--- src/rtl/dmem_arbiter_pkg.sv ---
// Shared definitions for the data-RAM arbiter: bus widths, counter width and FSM states.
package dmem_pkg;
  localparam int ADDR_W = 12;
  localparam int DATA_W = 32;
  localparam int CNT_W  = 8;

  typedef enum logic {
    NORMAL = 1'b0,
    FORCE  = 1'b1
  } arb_state_t;
endpackage

--- src/rtl/dmem_arbiter_if.sv ---
// Bundles the CPU port, device port, RAM port and debug observables of the data-RAM arbiter.
interface dmem_arbiter_if import dmem_pkg::*; #(
  parameter int AW = dmem_pkg::ADDR_W,
  parameter int DW = dmem_pkg::DATA_W
) ();
  logic          cpu_req;
  logic          cpu_we;
  logic [AW-1:0] cpu_addr;
  logic [DW-1:0] cpu_wdata;
  logic [DW-1:0] cpu_rdata;
  logic          cpu_stall;

  logic          dev_req;
  logic          dev_we;
  logic [AW-1:0] dev_addr;
  logic [DW-1:0] dev_wdata;
  logic          dev_gnt;
  logic [DW-1:0] dev_rdata;
  logic          dev_rvalid;

  logic          ram_we;
  logic [AW-1:0] ram_addr;
  logic [DW-1:0] ram_wdata;
  logic [DW-1:0] ram_rdata;

  logic [CNT_W-1:0] starve_cnt;
  logic             rd_owner_dev;

  modport master (
    input  cpu_req, cpu_we, cpu_addr, cpu_wdata,
    output cpu_rdata, cpu_stall,
    input  dev_req, dev_we, dev_addr, dev_wdata,
    output dev_gnt, dev_rdata, dev_rvalid,
    output ram_we, ram_addr, ram_wdata,
    input  ram_rdata,
    output starve_cnt, rd_owner_dev
  );

  modport slave (
    output cpu_req, cpu_we, cpu_addr, cpu_wdata,
    input  cpu_rdata, cpu_stall,
    output dev_req, dev_we, dev_addr, dev_wdata,
    input  dev_gnt, dev_rdata, dev_rvalid,
    input  ram_we, ram_addr, ram_wdata,
    output ram_rdata,
    input  starve_cnt, rd_owner_dev
  );
endinterface

--- src/rtl/dmem_arbiter_starve_counter.sv ---
// Saturating count of consecutive denied device cycles; flags when the next value reaches the limit.
module starve_counter import dmem_pkg::*; #(
  parameter int STARVE_LIMIT = 8
) (
  input  logic             clock,
  input  logic             reset,
  input  logic             inc,
  input  logic             clr,
  output logic [CNT_W-1:0] cnt,
  output logic             limit_hit
);
  logic [CNT_W-1:0] cnt_next;

  // next count: clear wins, increment saturates at all-ones
  always_comb begin
    cnt_next = cnt;
    if (clr) begin
      cnt_next = 8'd0;
    end else if (inc && (cnt != 8'hFF)) begin
      cnt_next = cnt + 8'd1;
    end else begin
      cnt_next = cnt;
    end
  end

  assign limit_hit = (cnt_next >= CNT_W'(STARVE_LIMIT));

  // counter register
  always_ff @(posedge clock or posedge reset) begin
    if (reset) begin
      cnt <= 8'd0;
    end else begin
      cnt <= cnt_next;
    end
  end
endmodule

--- src/rtl/dmem_arbiter.sv ---
// Fixed-priority CPU / device arbiter for the single-port data RAM, with a one-cycle
// forced device grant after STARVE_LIMIT consecutive denials.
module dmem_arbiter import dmem_pkg::*; #(
  parameter int ADDR_W       = dmem_pkg::ADDR_W,
  parameter int DATA_W       = dmem_pkg::DATA_W,
  parameter int STARVE_LIMIT = 8
) (
  input  logic          clock,
  input  logic          reset,
  dmem_arbiter_if.master bus
);
  arb_state_t        state;
  arb_state_t        state_next;
  logic              cpu_gnt;
  logic              dev_gnt;
  logic              cpu_stall;
  logic              ram_we;
  logic [ADDR_W-1:0] ram_addr;
  logic [DATA_W-1:0] ram_wdata;
  logic              limit_hit;
  logic [CNT_W-1:0]  starve_cnt;
  logic              dev_rvalid;
  logic              rd_owner_dev;

  // grant decision; all grants are suppressed while reset is asserted
  always_comb begin
    cpu_gnt   = 1'b0;
    dev_gnt   = 1'b0;
    cpu_stall = 1'b0;
    if (reset) begin
      dev_gnt = 1'b0;
    end else if ((state == FORCE) && bus.dev_req) begin
      dev_gnt   = 1'b1;
      cpu_stall = bus.cpu_req;
    end else if (bus.cpu_req) begin
      cpu_gnt = 1'b1;
    end else if (bus.dev_req) begin
      dev_gnt = 1'b1;
    end else begin
      cpu_gnt = 1'b0;
    end
  end

  // RAM mux; with no grant the CPU inputs flow through with the write disabled
  always_comb begin
    ram_we    = 1'b0;
    ram_addr  = bus.cpu_addr;
    ram_wdata = bus.cpu_wdata;
    if (dev_gnt) begin
      ram_we    = bus.dev_we;
      ram_addr  = bus.dev_addr;
      ram_wdata = bus.dev_wdata;
    end else if (cpu_gnt) begin
      ram_we = bus.cpu_we;
    end else begin
      ram_we = 1'b0;
    end
  end

  // a forced cycle always hands the following cycle back to the CPU
  always_comb begin
    state_next = state;
    case (state)
      NORMAL:  state_next = limit_hit ? FORCE : NORMAL;
      FORCE:   state_next = NORMAL;
      default: state_next = NORMAL;
    endcase
  end

  starve_counter #(.STARVE_LIMIT(STARVE_LIMIT)) u_cnt (
    .clock     (clock),
    .reset     (reset),
    .inc       (bus.dev_req && !dev_gnt),
    .clr       (dev_gnt || !bus.dev_req),
    .cnt       (starve_cnt),
    .limit_hit (limit_hit)
  );

  // state, read-valid pulse and debug read-owner registers
  always_ff @(posedge clock or posedge reset) begin
    if (reset) begin
      state        <= NORMAL;
      dev_rvalid   <= 1'b0;
      rd_owner_dev <= 1'b0;
    end else begin
      state      <= state_next;
      dev_rvalid <= dev_gnt && !bus.dev_we;
      if (dev_gnt && !bus.dev_we) begin
        rd_owner_dev <= 1'b1;
      end else if (cpu_gnt && !bus.cpu_we) begin
        rd_owner_dev <= 1'b0;
      end else begin
        rd_owner_dev <= rd_owner_dev;
      end
    end
  end

  assign bus.cpu_rdata    = bus.ram_rdata;
  assign bus.cpu_stall    = cpu_stall;
  assign bus.dev_gnt      = dev_gnt;
  assign bus.dev_rdata    = bus.ram_rdata;
  assign bus.dev_rvalid   = dev_rvalid;
  assign bus.ram_we       = ram_we;
  assign bus.ram_addr     = ram_addr;
  assign bus.ram_wdata    = ram_wdata;
  assign bus.starve_cnt   = starve_cnt;
  assign bus.rd_owner_dev = rd_owner_dev;
endmodule

--- src/flat_wrapper.sv ---
// flat-port wrapper written by rule: the top's interface ports become plain ports
module dmem_arbiter_flat import dmem_pkg::*;
#(
  parameter int ADDR_W       = dmem_pkg::ADDR_W,
  parameter int DATA_W       = dmem_pkg::DATA_W,
  parameter int STARVE_LIMIT = 8
)
  (clock, reset, bus_cpu_req, bus_cpu_we, bus_cpu_addr, bus_cpu_wdata, bus_cpu_rdata, bus_cpu_stall, bus_dev_req, bus_dev_we, bus_dev_addr, bus_dev_wdata, bus_dev_gnt, bus_dev_rdata, bus_dev_rvalid, bus_ram_we, bus_ram_addr, bus_ram_wdata, bus_ram_rdata, bus_starve_cnt, bus_rd_owner_dev);
  dmem_arbiter_if bus_i ();
  input  logic clock;
  input  logic reset;
  input wire logic [$bits(bus_i.cpu_req)-1:0] bus_cpu_req;
  input wire logic [$bits(bus_i.cpu_we)-1:0] bus_cpu_we;
  input wire logic [$bits(bus_i.cpu_addr)-1:0] bus_cpu_addr;
  input wire logic [$bits(bus_i.cpu_wdata)-1:0] bus_cpu_wdata;
  output wire logic [$bits(bus_i.cpu_rdata)-1:0] bus_cpu_rdata;
  output wire logic [$bits(bus_i.cpu_stall)-1:0] bus_cpu_stall;
  input wire logic [$bits(bus_i.dev_req)-1:0] bus_dev_req;
  input wire logic [$bits(bus_i.dev_we)-1:0] bus_dev_we;
  input wire logic [$bits(bus_i.dev_addr)-1:0] bus_dev_addr;
  input wire logic [$bits(bus_i.dev_wdata)-1:0] bus_dev_wdata;
  output wire logic [$bits(bus_i.dev_gnt)-1:0] bus_dev_gnt;
  output wire logic [$bits(bus_i.dev_rdata)-1:0] bus_dev_rdata;
  output wire logic [$bits(bus_i.dev_rvalid)-1:0] bus_dev_rvalid;
  output wire logic [$bits(bus_i.ram_we)-1:0] bus_ram_we;
  output wire logic [$bits(bus_i.ram_addr)-1:0] bus_ram_addr;
  output wire logic [$bits(bus_i.ram_wdata)-1:0] bus_ram_wdata;
  input wire logic [$bits(bus_i.ram_rdata)-1:0] bus_ram_rdata;
  output wire logic [$bits(bus_i.starve_cnt)-1:0] bus_starve_cnt;
  output wire logic [$bits(bus_i.rd_owner_dev)-1:0] bus_rd_owner_dev;
  assign bus_i.cpu_req = bus_cpu_req;
  assign bus_i.cpu_we = bus_cpu_we;
  assign bus_i.cpu_addr = bus_cpu_addr;
  assign bus_i.cpu_wdata = bus_cpu_wdata;
  assign bus_cpu_rdata = bus_i.cpu_rdata;
  assign bus_cpu_stall = bus_i.cpu_stall;
  assign bus_i.dev_req = bus_dev_req;
  assign bus_i.dev_we = bus_dev_we;
  assign bus_i.dev_addr = bus_dev_addr;
  assign bus_i.dev_wdata = bus_dev_wdata;
  assign bus_dev_gnt = bus_i.dev_gnt;
  assign bus_dev_rdata = bus_i.dev_rdata;
  assign bus_dev_rvalid = bus_i.dev_rvalid;
  assign bus_ram_we = bus_i.ram_we;
  assign bus_ram_addr = bus_i.ram_addr;
  assign bus_ram_wdata = bus_i.ram_wdata;
  assign bus_i.ram_rdata = bus_ram_rdata;
  assign bus_starve_cnt = bus_i.starve_cnt;
  assign bus_rd_owner_dev = bus_i.rd_owner_dev;
  dmem_arbiter #(.ADDR_W(ADDR_W), .DATA_W(DATA_W), .STARVE_LIMIT(STARVE_LIMIT)) u_core (.clock(clock), .reset(reset), .bus(bus_i));
endmodule
--- config.mk ---
export PLATFORM = asap7
export DESIGN_NAME = dmem_arbiter_flat
export DESIGN_NICKNAME = d
export VERILOG_FILES = /design/src/rtl/dmem_arbiter_pkg.sv /design/src/rtl/dmem_arbiter_if.sv /design/src/rtl/dmem_arbiter_starve_counter.sv /design/src/rtl/dmem_arbiter.sv /design/src/flat_wrapper.sv
export SDC_FILE = /design/constraint.sdc
export NUM_CORES = 1
export LEC_CHECK = 0
export ABC_AREA = 1
export ABC_CLOCK_PERIOD_IN_PS = 670
export BUFFER_PORTS_ARGS = -buffer_cell BUFx2_ASAP7_75t_R
export CELL_PAD_IN_SITES_DETAIL_PLACEMENT = 1
export CELL_PAD_IN_SITES_GLOBAL_PLACEMENT = 1
export CORE_ASPECT_RATIO = 1.75
export CORE_MARGIN = 1
export CORE_UTILIZATION = 25
export CORNER = BC
export CTS_CLUSTER_SIZE = 24
export DETAILED_ROUTE_END_ITERATION = 6
export PLACE_DENSITY = 0.94
export RECOVER_POWER = 100
export SLEW_MARGIN = 15
export SYNTH_ARGS = -nofsm -noshare
export SYNTH_HDL_FRONTEND = slang
export SYNTH_HIERARCHICAL = 1
export SYNTH_MINIMUM_KEEP_SIZE = 0
export SYNTH_SLANG_ARGS = --single-unit
--- constraint.sdc ---
# times in ps, capacitances in fF
create_clock -name clock -period 670 [get_ports clock]
set_input_delay 67 -clock clock [delete_from_list [all_inputs] [get_ports clock]]
set_output_delay 67 -clock clock [all_outputs]
set_load 1 [all_outputs]
==> impl_metrics.json, run 1 <==
{
  "status": "finished clean",
  "syn2layout_area_growth_pct": 32.08,
  "root_buffer": "BUFx4",
  "timing.setup.tns_ps": 0,
  "avgSynthCellArea_um2": 0.09563,
  "worstPathMaxFanout": 29,
  "critPathArrivalTime_ps": 327,
  "hold_buffers": 0,
  "clk_latency_ps": 36,
  "min_period_ps": 393.6,
  "fmax_mhz": 2541,
  "yosysSeqAreaShare_pct": 14.68,
  "cap_viol_max_count": 0,
  "cts_buffers": 3,
  "drc_errors": 0,
  "die_x_um": 10.06,
  "crit_type": "flip-flop to output pin",
  "diodes": 0,
  "pwr_density_cell_mw_per_mm2": 2313,
  "yosys-top-cells-area": "OAI21x1 21%, BUFx2 17%, NAND2x1 15%",
  "post-place-cells": 487,
  "cp-end-kind": "output pin",
  "yosys.area.top_type_share_pct": 20.53,
  "switchingPower_uw": 33.96,
  "min_to": "u_core/bus.rd_owner_dev",
  "viasPerCell": 4.916,
  "initial_core_util_pct": 25.81,
  "htree_levels": 1,
  "hold_depth": 1,
  "r2r_cells": 11,
  "finalClockSkew_ps": 1.353,
  "grt_pass1_wl_mm": 1.244,
  "hold_viol": 0,
  "nets": 516,
  "grt_usage_pct": 5.897,
  "wl_per_cell_um": 1.595,
  "tightest_slew_ps": 212.4,
  "cp-startpoint": "u_core/state",
  "power_uw": 86.78,
  "reg2reg_slack_ps": 403,
  "grt_pass1_vias": 2571,
  "rows": 51,
  "crit_path_start_kind": "flip-flop",
  "die_h_um": 16.10,
  "synth.cells.most_frequent": "67 x BUFx2, 66 x INVx1, 50 x NAND2x1, 50 x OAI21x1, 11 x DFFASRHQNx1",
  "synth_most_common_cell": "BUFx2",
  "slew_violations": 0,
  "synthArstFlopShare_pct": 100.0,
  "crit_required_ps": 603,
  "synth_seq_cells": 11,
  "clock-sinks": 11,
  "tritoncts": "built",
  "layout.cells.non_filler": 491,
  "vias": 2414,
  "p_comb_share_pct": 57.4,
  "grt_overflow_total": 0,
  "grt_max_degree": 30,
  "fin_crit_sh_pct": 58.74,
  "io_buffers": 150,
  "r2r-start": "u_core/state",
  "pwr-share-seq_pct": 18.4,
  "synth.distinct_cells": 25,
  "synth_flop_cell": "DFFASRHQNx1",
  "cts.path.max_buffers": 2,
  "yosysWarnings": 34,
  "p_int_uw": 52.80,
  "core_um2": 110.1,
  "clkPwrFrac_pct": 24.1,
  "min_path_type": "flip-flop to flip-flop",
  "fin_util_pct": 34.09,
  "synth_area_leader_cell": "OAI21x1",
  "initialDrtViolationCount": 35,
  "cts.reportedPaths.clkPinSlew_ps": 11,
  "totalWireLength_um": 783,
  "place_congestion": 0.5226,
  "hp-start": "u_core/bus.rd_owner_dev",
  "syn_area_um2": 28.40,
  "die-area_um2": 161.9,
  "drtPass1Iterations": 3,
  "ir_drop_mv": 0.4737,
  "io_pins": 247,
  "setup_viol": 0,
  "post_cts_resize_count": 0,
  "p_leak_nw": 18.25,
  "ant_nets": 0,
  "cts_setup_buffers": 0,
  "syn-instance-count": 297,
  "switching_share_pct": 39.13,
  "rr_endpoint": "u_core/state",
  "rsz0062_at_grt": "false",
  "dp_hpwl_um": 723.7,
  "drive_gt1_share_pct": 45.24,
  "max-slew-margin-rel_pct": 33.62
}
-- worst max-delay path: stages, from the launching register on --
cell and delay (ps):
DFFASRHQNx1 48, NAND2x1 20, NAND2x1 98, BUFx2 70, NAND2x1 16, OAI21x1 8
BUFx2 17
-- stage by stage --
stage / hold slack [ps] / setup slack [ps] / instance area (um^2)
2_1_floorplan: 37.00 / 419.6 / 28.80
3_3_place_gp: 38.52 / 354.1 / 37.30
3_5_place_dp: 38.62 / 349.9 / 37.30
4_1_cts: 38.89 / 344.3 / 37.67
5_1_grt: 40.21 / 257.6 / 37.51
6_report: 38.43 / 276.4 / 37.51
-- how the worst max path moves through the flow --
stage,to,cells past startpoint,slack [ps]
2_1_floorplan,u_core/state,12,420
3_3_place_gp,bus_ram_wdata[3],8,354
3_5_place_dp,bus_ram_wdata[4],8,350
4_1_cts,bus_ram_wdata[4],6,344
5_1_grt,bus_ram_wdata[8],6,258
6_report,bus_ram_wdata[8],6,276
-- layout by cell type, fill, tap and decap left out --
master / instances
AO31x2: 1
NAND3x2: 1
BUFx2: 154
AO21x1: 3
NAND2x1: 52
AOI21x1: 5
DFFASRHQNx1: 11
BUFx4: 3
INVx1: 66
OA21x2: 2
TIEHIx1: 11
NOR3x1: 1
NAND3x1: 6
AND3x1: 2
NOR2x2: 5
OAI21x1: 50
OA211x2: 1
INVx2: 2
NOR2x1: 5
OR4x1: 1
NAND2x2: 2
AND2x2: 3
INVx3: 1
OR2x2: 1
-- state kept, by name, summed over array words and instances (netlist names) --
| register | count |
|---|---|
| u_core/u_cnt/cnt | 8 |
| u_core/bus.dev_rvalid | 1 |
| u_core/bus.rd_owner_dev | 1 |
| u_core/state | 1 |
-- per-layer routing --
metal	track usage (%)	up-vias	wire, um	part of all wire [%]
M1	-	993	-	-
M3	13.03	180	382	49
M6	0.1621	0	1	0.13
M7	0	-	0	0
M5	2.909	12	68	8.7
M4	3.036	139	112	14
M2	9.543	1090	219	28
-- area by class of cell --
class                      count  area [um^2]
fill                         762        72.54
multi-input combinational    141        15.28
tie                           11       0.4811
inverter                      69        3.076
clock buffer                   4       0.3791
tap                          102        2.974
timing repair buffer         153        11.15
sequential                    11        4.170
-- cell families after synthesis --
| family | share of synthesized area [%] |
|---|---|
| AOI/OAI and AO/OA | 25.46 |
| buffers and inverters | 30.80 |
| DFF | 14.68 |
| other | 0.3080 |
| and+or+nand+nor | 28.75 |
-- power by group through the flow --
stage	logic [mW]	registers, mW	clock network [mW]
2_1_floorplan	0.0353	0.0163	0
3_3_place_gp	0.0493	0.0163	0
3_5_place_dp	0.0505	0.0163	0
4_1_cts	0.0506	0.0160	0.0211
5_1_grt	0.0527	0.0161	0.0219
6_report	0.0498	0.0160	0.0209
Note: power is estimated with default switching activity, not from simulation.
==> run 2, diff against run 1 <==
--- a/config.mk
+++ b/config.mk
@@ -6,17 +6,17 @@
 export NUM_CORES = 1
 export LEC_CHECK = 0
 export ABC_AREA = 1
-export ABC_CLOCK_PERIOD_IN_PS = 670
+export ABC_CLOCK_PERIOD_IN_PS = 390
 export BUFFER_PORTS_ARGS = -buffer_cell BUFx2_ASAP7_75t_R
 export CELL_PAD_IN_SITES_DETAIL_PLACEMENT = 1
 export CELL_PAD_IN_SITES_GLOBAL_PLACEMENT = 1
 export CORE_ASPECT_RATIO = 1.75
 export CORE_MARGIN = 1
-export CORE_UTILIZATION = 25
+export CORE_UTILIZATION = 23
 export CORNER = BC
 export CTS_CLUSTER_SIZE = 24
 export DETAILED_ROUTE_END_ITERATION = 6
-export PLACE_DENSITY = 0.94
+export PLACE_DENSITY = 0.88
 export RECOVER_POWER = 100
 export SLEW_MARGIN = 15
 export SYNTH_ARGS = -nofsm -noshare
==> constraint.sdc (replaced) <==
# times in ps, capacitances in fF
create_clock -name clock -period 390 [get_ports clock]
set_input_delay 39 -clock clock [delete_from_list [all_inputs] [get_ports clock]]
set_output_delay 39 -clock clock [all_outputs]
set_load 1 [all_outputs]
==> impl_metrics.json, run 2 (synthesis gave the netlist of run 1 again) <==
{
  "status": "finished clean",
  "rr_endpoint": "u_core/state",
  "post_cts_resize_count": 0,
  "largest_reg_flops": 8,
  "max_stage_delay_ps": 63,
  "die-area_um2": 173.7,
  "drtPass1Iterations": 2,
  "initial_core_util_pct": 23.27,
  "max-slew-margin-rel_pct": 58.08,
  "finalClockSkew_ps": 0.9844,
  "layout.cells.non_filler": 498,
  "grt_pass1_vias": 2663,
  "power_uw": 150.1,
  "hold_buffers": 0,
  "grt_pass1_wl_mm": 1.257,
  "min_period_ps": 309.0,
  "crit_type": "flip-flop to output pin",
  "cap_viol_max_count": 0,
  "critPathMostFrequentCell": "NAND2x1",
  "reg2reg_slack_ps": 130,
  "critPathArrivalTime_ps": 270,
  "final_common_cell": "BUFx2",
  "tritoncts": "built",
  "totalWireLength_um": 804,
  "pwr_density_cell_mw_per_mm2": 3968,
  "min_path_type": "primary input to async pin",
  "drive_gt1_share_pct": 45.38,
  "ir_drop_mv": 0.7947,
  "htree_levels": 1,
  "cts_buffers": 3,
  "drc_errors": 0,
  "initialDrtViolationCount": 11,
  "io_pins": 247,
  "syn2layout_area_growth_pct": 33.21,
  "timing.setup.tns_ps": 0,
  "io_buffers": 150,
  "wl_m4_um": 80,
  "hold_viol": 0,
  "clk_latency_ps": 36,
  "die_x_um": 10.40,
  "setup_viol": 0,
  "ant_nets": 0,
  "die_h_um": 16.70,
  "wirelength_m2_um": 216,
  "fin_util_pct": 31.00,
  "cp_num_buf_inv": 2,
  "viasPerCell": 5.092,
  "worstPathMaxFanout": 19,
  "clock-sinks": 11,
  "crit_required_ps": 351,
  "vias": 2536,
  "rsz0062_at_grt": "false",
  "dp_slack_ps": 123.3,
  "mostFrequentLayoutCells": "154 x BUFx2, 66 x INVx1, 52 x NAND2x1, 50 x OAI21x1",
  "slowest_stage": "NAND2x1",
  "cts.reportedPaths.clkPinSlew_ps": 12,
  "dr_wl_m3_um": 413,
  "place_congestion": 0.5239,
  "fmax_mhz": 3236,
  "post-place-cells": 494,
  "diodes": 0,
  "wl_per_cell_um": 1.614,
  "rows": 54,
  "slew_violations": 0,
  "tightest_slew_ps": 134.1,
  "core_um2": 122.0,
  "grt_overflow_total": 0,
  "root_buffer": "BUFx4",
  "cts.path.max_buffers": 2,
  "dp_hpwl_um": 743.2,
  "cp_top_family": "simple AND/OR/NAND/NOR gates",
  "r2r_cells": 11,
  "crit_path_start_kind": "flip-flop",
  "r2r-start": "u_core/state",
  "nets": 517,
  "cts_setup_buffers": 0,
  "p_leak_nw": 18.49,
  "cp-end-kind": "output pin",
  "grt_usage_pct": 5.563,
  "layout_setup_ws_ps": 80.99,
  "regMostFlops": "u_core/u_cnt/cnt",
  "grt_max_degree": 31,
  "fin_crit_sh_pct": 79.23,
  "path_cells": "NAND2x1, NAND2x1, BUFx2, NAND2x1, OAI21x1, BUFx2"
}
run 2: per-stage QoR:
step / area, um^2 / hold slack, ps
2_1_floorplan: 28.80 / 36.27
3_3_place_gp: 37.62 / 38.29
3_5_place_dp: 37.62 / 39.03
4_1_cts: 38.00 / 11.06
5_1_grt: 37.84 / 11.74
6_report: 37.84 / 10.47
run 2: power breakdown:
group / switching, mW / internal [mW] / total (mW) / leakage [nW]
clock: 0.0154 / 0.0216 / 0.0370 / 0.272
sequential: 0.00113 / 0.0263 / 0.0275 / 1.12
combinational: 0.0430 / 0.0426 / 0.0856 / 17.1
total: 0.0595 / 0.0906 / 0.150 / 18.5
run 2: how the worst max path moves through the flow:
stage                              endpoint  depth (start not counted)  slack (ps)    startpoint
after floorplan                u_core/state                         12         154  u_core/state
after global placement         u_core/state                         12         129         reset
after detailed placement       u_core/state                         12         123         reset
after CTS                 bus_ram_wdata[21]                          6         120  u_core/state
after global routing      bus_ram_wdata[21]                          6          66  u_core/state
final                     bus_ram_wdata[16]                          6          81  u_core/state
run 2: layout make-up:
type | instances | area [um^2]
clock buffer | 4 | 0.3791
tie | 11 | 0.4811
multi-input combinational | 141 | 15.28
inverter | 69 | 3.076
tap | 108 | 3.149
timing repair buffer | 154 | 11.30
fill | 817 | 84.20
sequential | 11 | 4.170
run 2: routing by layer:
metal / GRT usage [%] / vias to the layer above / share of wire (%)
M7: 0 / - / 0
M6: 0.1837 / 0 / 0.25
M5: 3.744 / 14 / 11
M4: 2.053 / 154 / 10
M3: 12.56 / 188 / 51
M2: 8.531 / 1185 / 27
M1: - / 995 / -
==> run 3, diff against run 2 <==
--- a/config.mk
+++ b/config.mk
@@ -5,18 +5,18 @@
 export SDC_FILE = /design/constraint.sdc
 export NUM_CORES = 1
 export LEC_CHECK = 0
-export ABC_AREA = 1
-export ABC_CLOCK_PERIOD_IN_PS = 390
+export ABC_AREA = 0
+export ABC_CLOCK_PERIOD_IN_PS = 310
 export BUFFER_PORTS_ARGS = -buffer_cell BUFx2_ASAP7_75t_R
 export CELL_PAD_IN_SITES_DETAIL_PLACEMENT = 1
 export CELL_PAD_IN_SITES_GLOBAL_PLACEMENT = 1
 export CORE_ASPECT_RATIO = 1.75
 export CORE_MARGIN = 1
-export CORE_UTILIZATION = 23
+export CORE_UTILIZATION = 22
 export CORNER = BC
 export CTS_CLUSTER_SIZE = 24
 export DETAILED_ROUTE_END_ITERATION = 6
-export PLACE_DENSITY = 0.88
+export PLACE_DENSITY = 0.91
 export RECOVER_POWER = 100
 export SLEW_MARGIN = 15
 export SYNTH_ARGS = -nofsm -noshare
==> constraint.sdc (replaced) <==
# times in ps, capacitances in fF
create_clock -name clock -period 310 [get_ports clock]
set_input_delay 31 -clock clock [delete_from_list [all_inputs] [get_ports clock]]
set_output_delay 31 -clock clock [all_outputs]
set_load 1 [all_outputs]
==> impl_metrics.json, run 3 <==
{
  "status": "finished clean",
  "dr_wl_m3_um": 337,
  "cap_viol_max_count": 0,
  "clk_latency_ps": 36,
  "final-seq-area_um2": 4.170,
  "synth_flop_cell": "DFFASRHQNx1",
  "r2r-start": "u_core/state",
  "timing.setup.tns_ps": 0,
  "rr_endpoint": "u_core/state",
  "top_layer": "M6",
  "nets": 451,
  "wl_m4_um": 103,
  "htree_levels": 1,
  "final_common_cell": "BUFx2",
  "cp.depth": 6,
  "syn-instance-count": 234,
  "grt_max_degree": 47,
  "wl_per_cell_um": 1.850,
  "grt_usage_pct": 5.764,
  "drc_errors": 0,
  "grt_pass1_wl_mm": 1.167,
  "cp_num_buf_inv": 2,
  "fin_util_pct": 30.16,
  "cts_setup_buffers": 0,
  "grt_overflow_total": 0,
  "synthArstFlopShare_pct": 100.0,
  "p_leak_nw": 18.21,
  "hold_viol": 0,
  "switchingPower_uw": 55.23,
  "crit_type": "flip-flop to output pin",
  "mostFrequentLayoutCells": "152 x BUFx2, 48 x AND2x2, 40 x AO21x2, 18 x INVx1",
  "crit_path_start_kind": "flip-flop",
  "cp-end-kind": "output pin",
  "fmax_mhz": 3555,
  "min_period_ps": 281.3,
  "synth_most_common_cell": "BUFx2",
  "finalClockSkew_ps": 1.360,
  "rsz0062_at_grt": "false",
  "synth_fa_ha_area_share_pct": 0,
  "n_fill_cell": 695,
  "io_buffers": 150,
  "drive_gt1_share_pct": 79.32,
  "p_comb_share_pct": 54.6,
  "yosys-top-cells-area": "BUFx2 20%, AND2x2 17%, DFFASRHQNx1 17%",
  "rows": 51,
  "root_buffer": "BUFx4",
  "switching_share_pct": 31.03,
  "synth_comb_area_leader": "buffers and inverters",
  "io_pins": 247,
  "ir_drop_mv": 0.8629,
  "path_cells": "AND2x2, OR3x1, INVx5, AND2x2, AO21x2, BUFx2",
  "clkPwrFrac_pct": 25.4,
  "yosys.area.top_type_share_pct": 19.55,
  "cts.path.max_buffers": 2,
  "synth.cells.most_frequent": "65 x BUFx2, 48 x AND2x2, 40 x AO21x2",
  "viasPerCell": 5.347,
  "syn2layout_area_growth_pct": 35.14,
  "worstPathMaxFanout": 46,
  "slowest_stage": "DFFASRHQNx1",
  "r2r_cells": 8,
  "synth.distinct_cells": 26,
  "setup_viol": 0,
  "max_stage_delay_ps": 48,
  "pwr-share-seq_pct": 19.9,
  "cts.reportedPaths.clkPinSlew_ps": 11,
  "synth_simple_gate_area_share_pct": 25.75,
  "multi_input_area_um2": 12.76,
  "initialDrtViolationCount": 57,
  "ant_nets": 0,
  "p_int_uw": 122.7,
  "pwr_density_cell_mw_per_mm2": 5435,
  "tightest_slew_ps": 82.92,
  "crit_required_ps": 279,
  "largest_reg_flops": 8,
  "wirelength_m2_um": 245,
  "initial_core_util_pct": 22.32,
  "tritoncts": "built",
  "cp_top_family": "simple AND/OR/NAND/NOR gates",
  "dp_hpwl_um": 689.7,
  "die-area_um2": 157.8,
  "cts_buffers": 3,
  "core_um2": 108.6,
  "reg2reg_slack_ps": 41,
  "yosysWarnings": 34,
  "min_path_type": "primary input to flip-flop",
  "die_h_um": 15.88,
  "critPathArrivalTime_ps": 250,
  "diodes": 0,
  "endpoint": "bus_ram_wdata[3]",
  "max-slew-margin-rel_pct": 74.09,
  "fin_crit_sh_pct": 90.74,
  "synth_compound_area_share_pct": 25.63,
  "regMostFlops": "u_core/u_cnt/cnt",
  "synth_seq_cells": 11,
  "avgSynthCellArea_um2": 0.1036,
  "grt_pass1_vias": 2311,
  "die_x_um": 9.933,
  "synth_area_leader_cell": "BUFx2",
  "critPathMostFrequentCell": "AND2x2",
  "slew_violations": 0,
  "place_congestion": 0.5210,
  "totalWireLength_um": 788,
  "cp-startpoint": "u_core/state",
  "syn_area_um2": 24.23,
  "vias": 2278,
  "yosysSeqAreaShare_pct": 17.21,
  "clock-sinks": 11,
  "drtPass1Iterations": 2,
  "yosys.area_share.xor_xnor_pct": 1.324
}
-- run 3: cell families after synthesis --
logic type      count (synthesis)
xor+xnor                        2
compound gates                 59
other cells                     2
simple gates                   66
flops                          11
buf+inv                        94
-- run 3: worst min-delay path by stage --
stage	endpoint	cells past startpoint	start	slack, ps
final	u_core/bus.dev_rvalid	2	bus_dev_we	4
after global routing	u_core/bus.dev_rvalid	2	bus_dev_we	3
after CTS	u_core/bus.dev_rvalid	2	bus_dev_we	4
after detailed placement	u_core/bus.dev_rvalid	2	bus_dev_we	42
after global placement	u_core/bus.dev_rvalid	2	bus_dev_we	42
after floorplan	u_core/bus.dev_rvalid	1	bus_dev_we	27
-- run 3: worst reg2reg max path, stage delays in order (launching register included) --
cell         delay (ps)
DFFASRHQNx1          48
AND2x2               20
OR3x1                44
AND2x2               33
INVx1                27
INVx1                20
OA211x2              34
OR4x1                25
AND2x2               15
-- run 3: layer usage --
layer	vias to the layer above	GRT usage, %
M2	1065	10.21
M3	186	11.80
M7	-	0
M5	21	3.353
M1	859	-
M6	0	0.5337
M4	147	2.531
-- run 3: area by class of cell --
cell class / count / area share (%)
sequential: 11 / 12.73
tap: 102 / 9.083
timing repair buffer: 152 / 33.88
inverter: 19 / 2.716
tie: 11 / 1.469
clock buffer: 4 / 1.158
multi-input combinational: 127 / 38.96
-- run 3: repair_timing --
item	CTS	global route
endpoints found under the hold margin	3	0
resized for setup	0	0
hold buffers	1	0
-- run 3: power groups by stage --
stage / clock (mW) / sequential, mW / combinational [mW]
global placement: 0 / 0.0362 / 0.0965
floorplan: 0 / 0.0360 / 0.0704
global route: 0.0483 / 0.0356 / 0.102
finish: 0.0452 / 0.0355 / 0.0973
CTS: 0.0459 / 0.0355 / 0.0984
detailed placement: 0 / 0.0363 / 0.0979
-- run 3: metrics by stage --
step / cells / setup slack [ps] / hold slack, ps / power, mW / cell area, um^2
floorplan: 243 / 50.59 / 26.64 / 0.1065 / 24.63
global placement: 421 / 58.28 / 42.41 / 0.1327 / 32.31
detailed placement: 421 / 53.01 / 42.42 / 0.1342 / 32.31
CTS: 426 / 42.70 / 3.769 / 0.1798 / 32.76
global route: 426 / 16.87 / 3.072 / 0.1860 / 32.75
finish: 426 / 28.71 / 4.300 / 0.1780 / 32.75
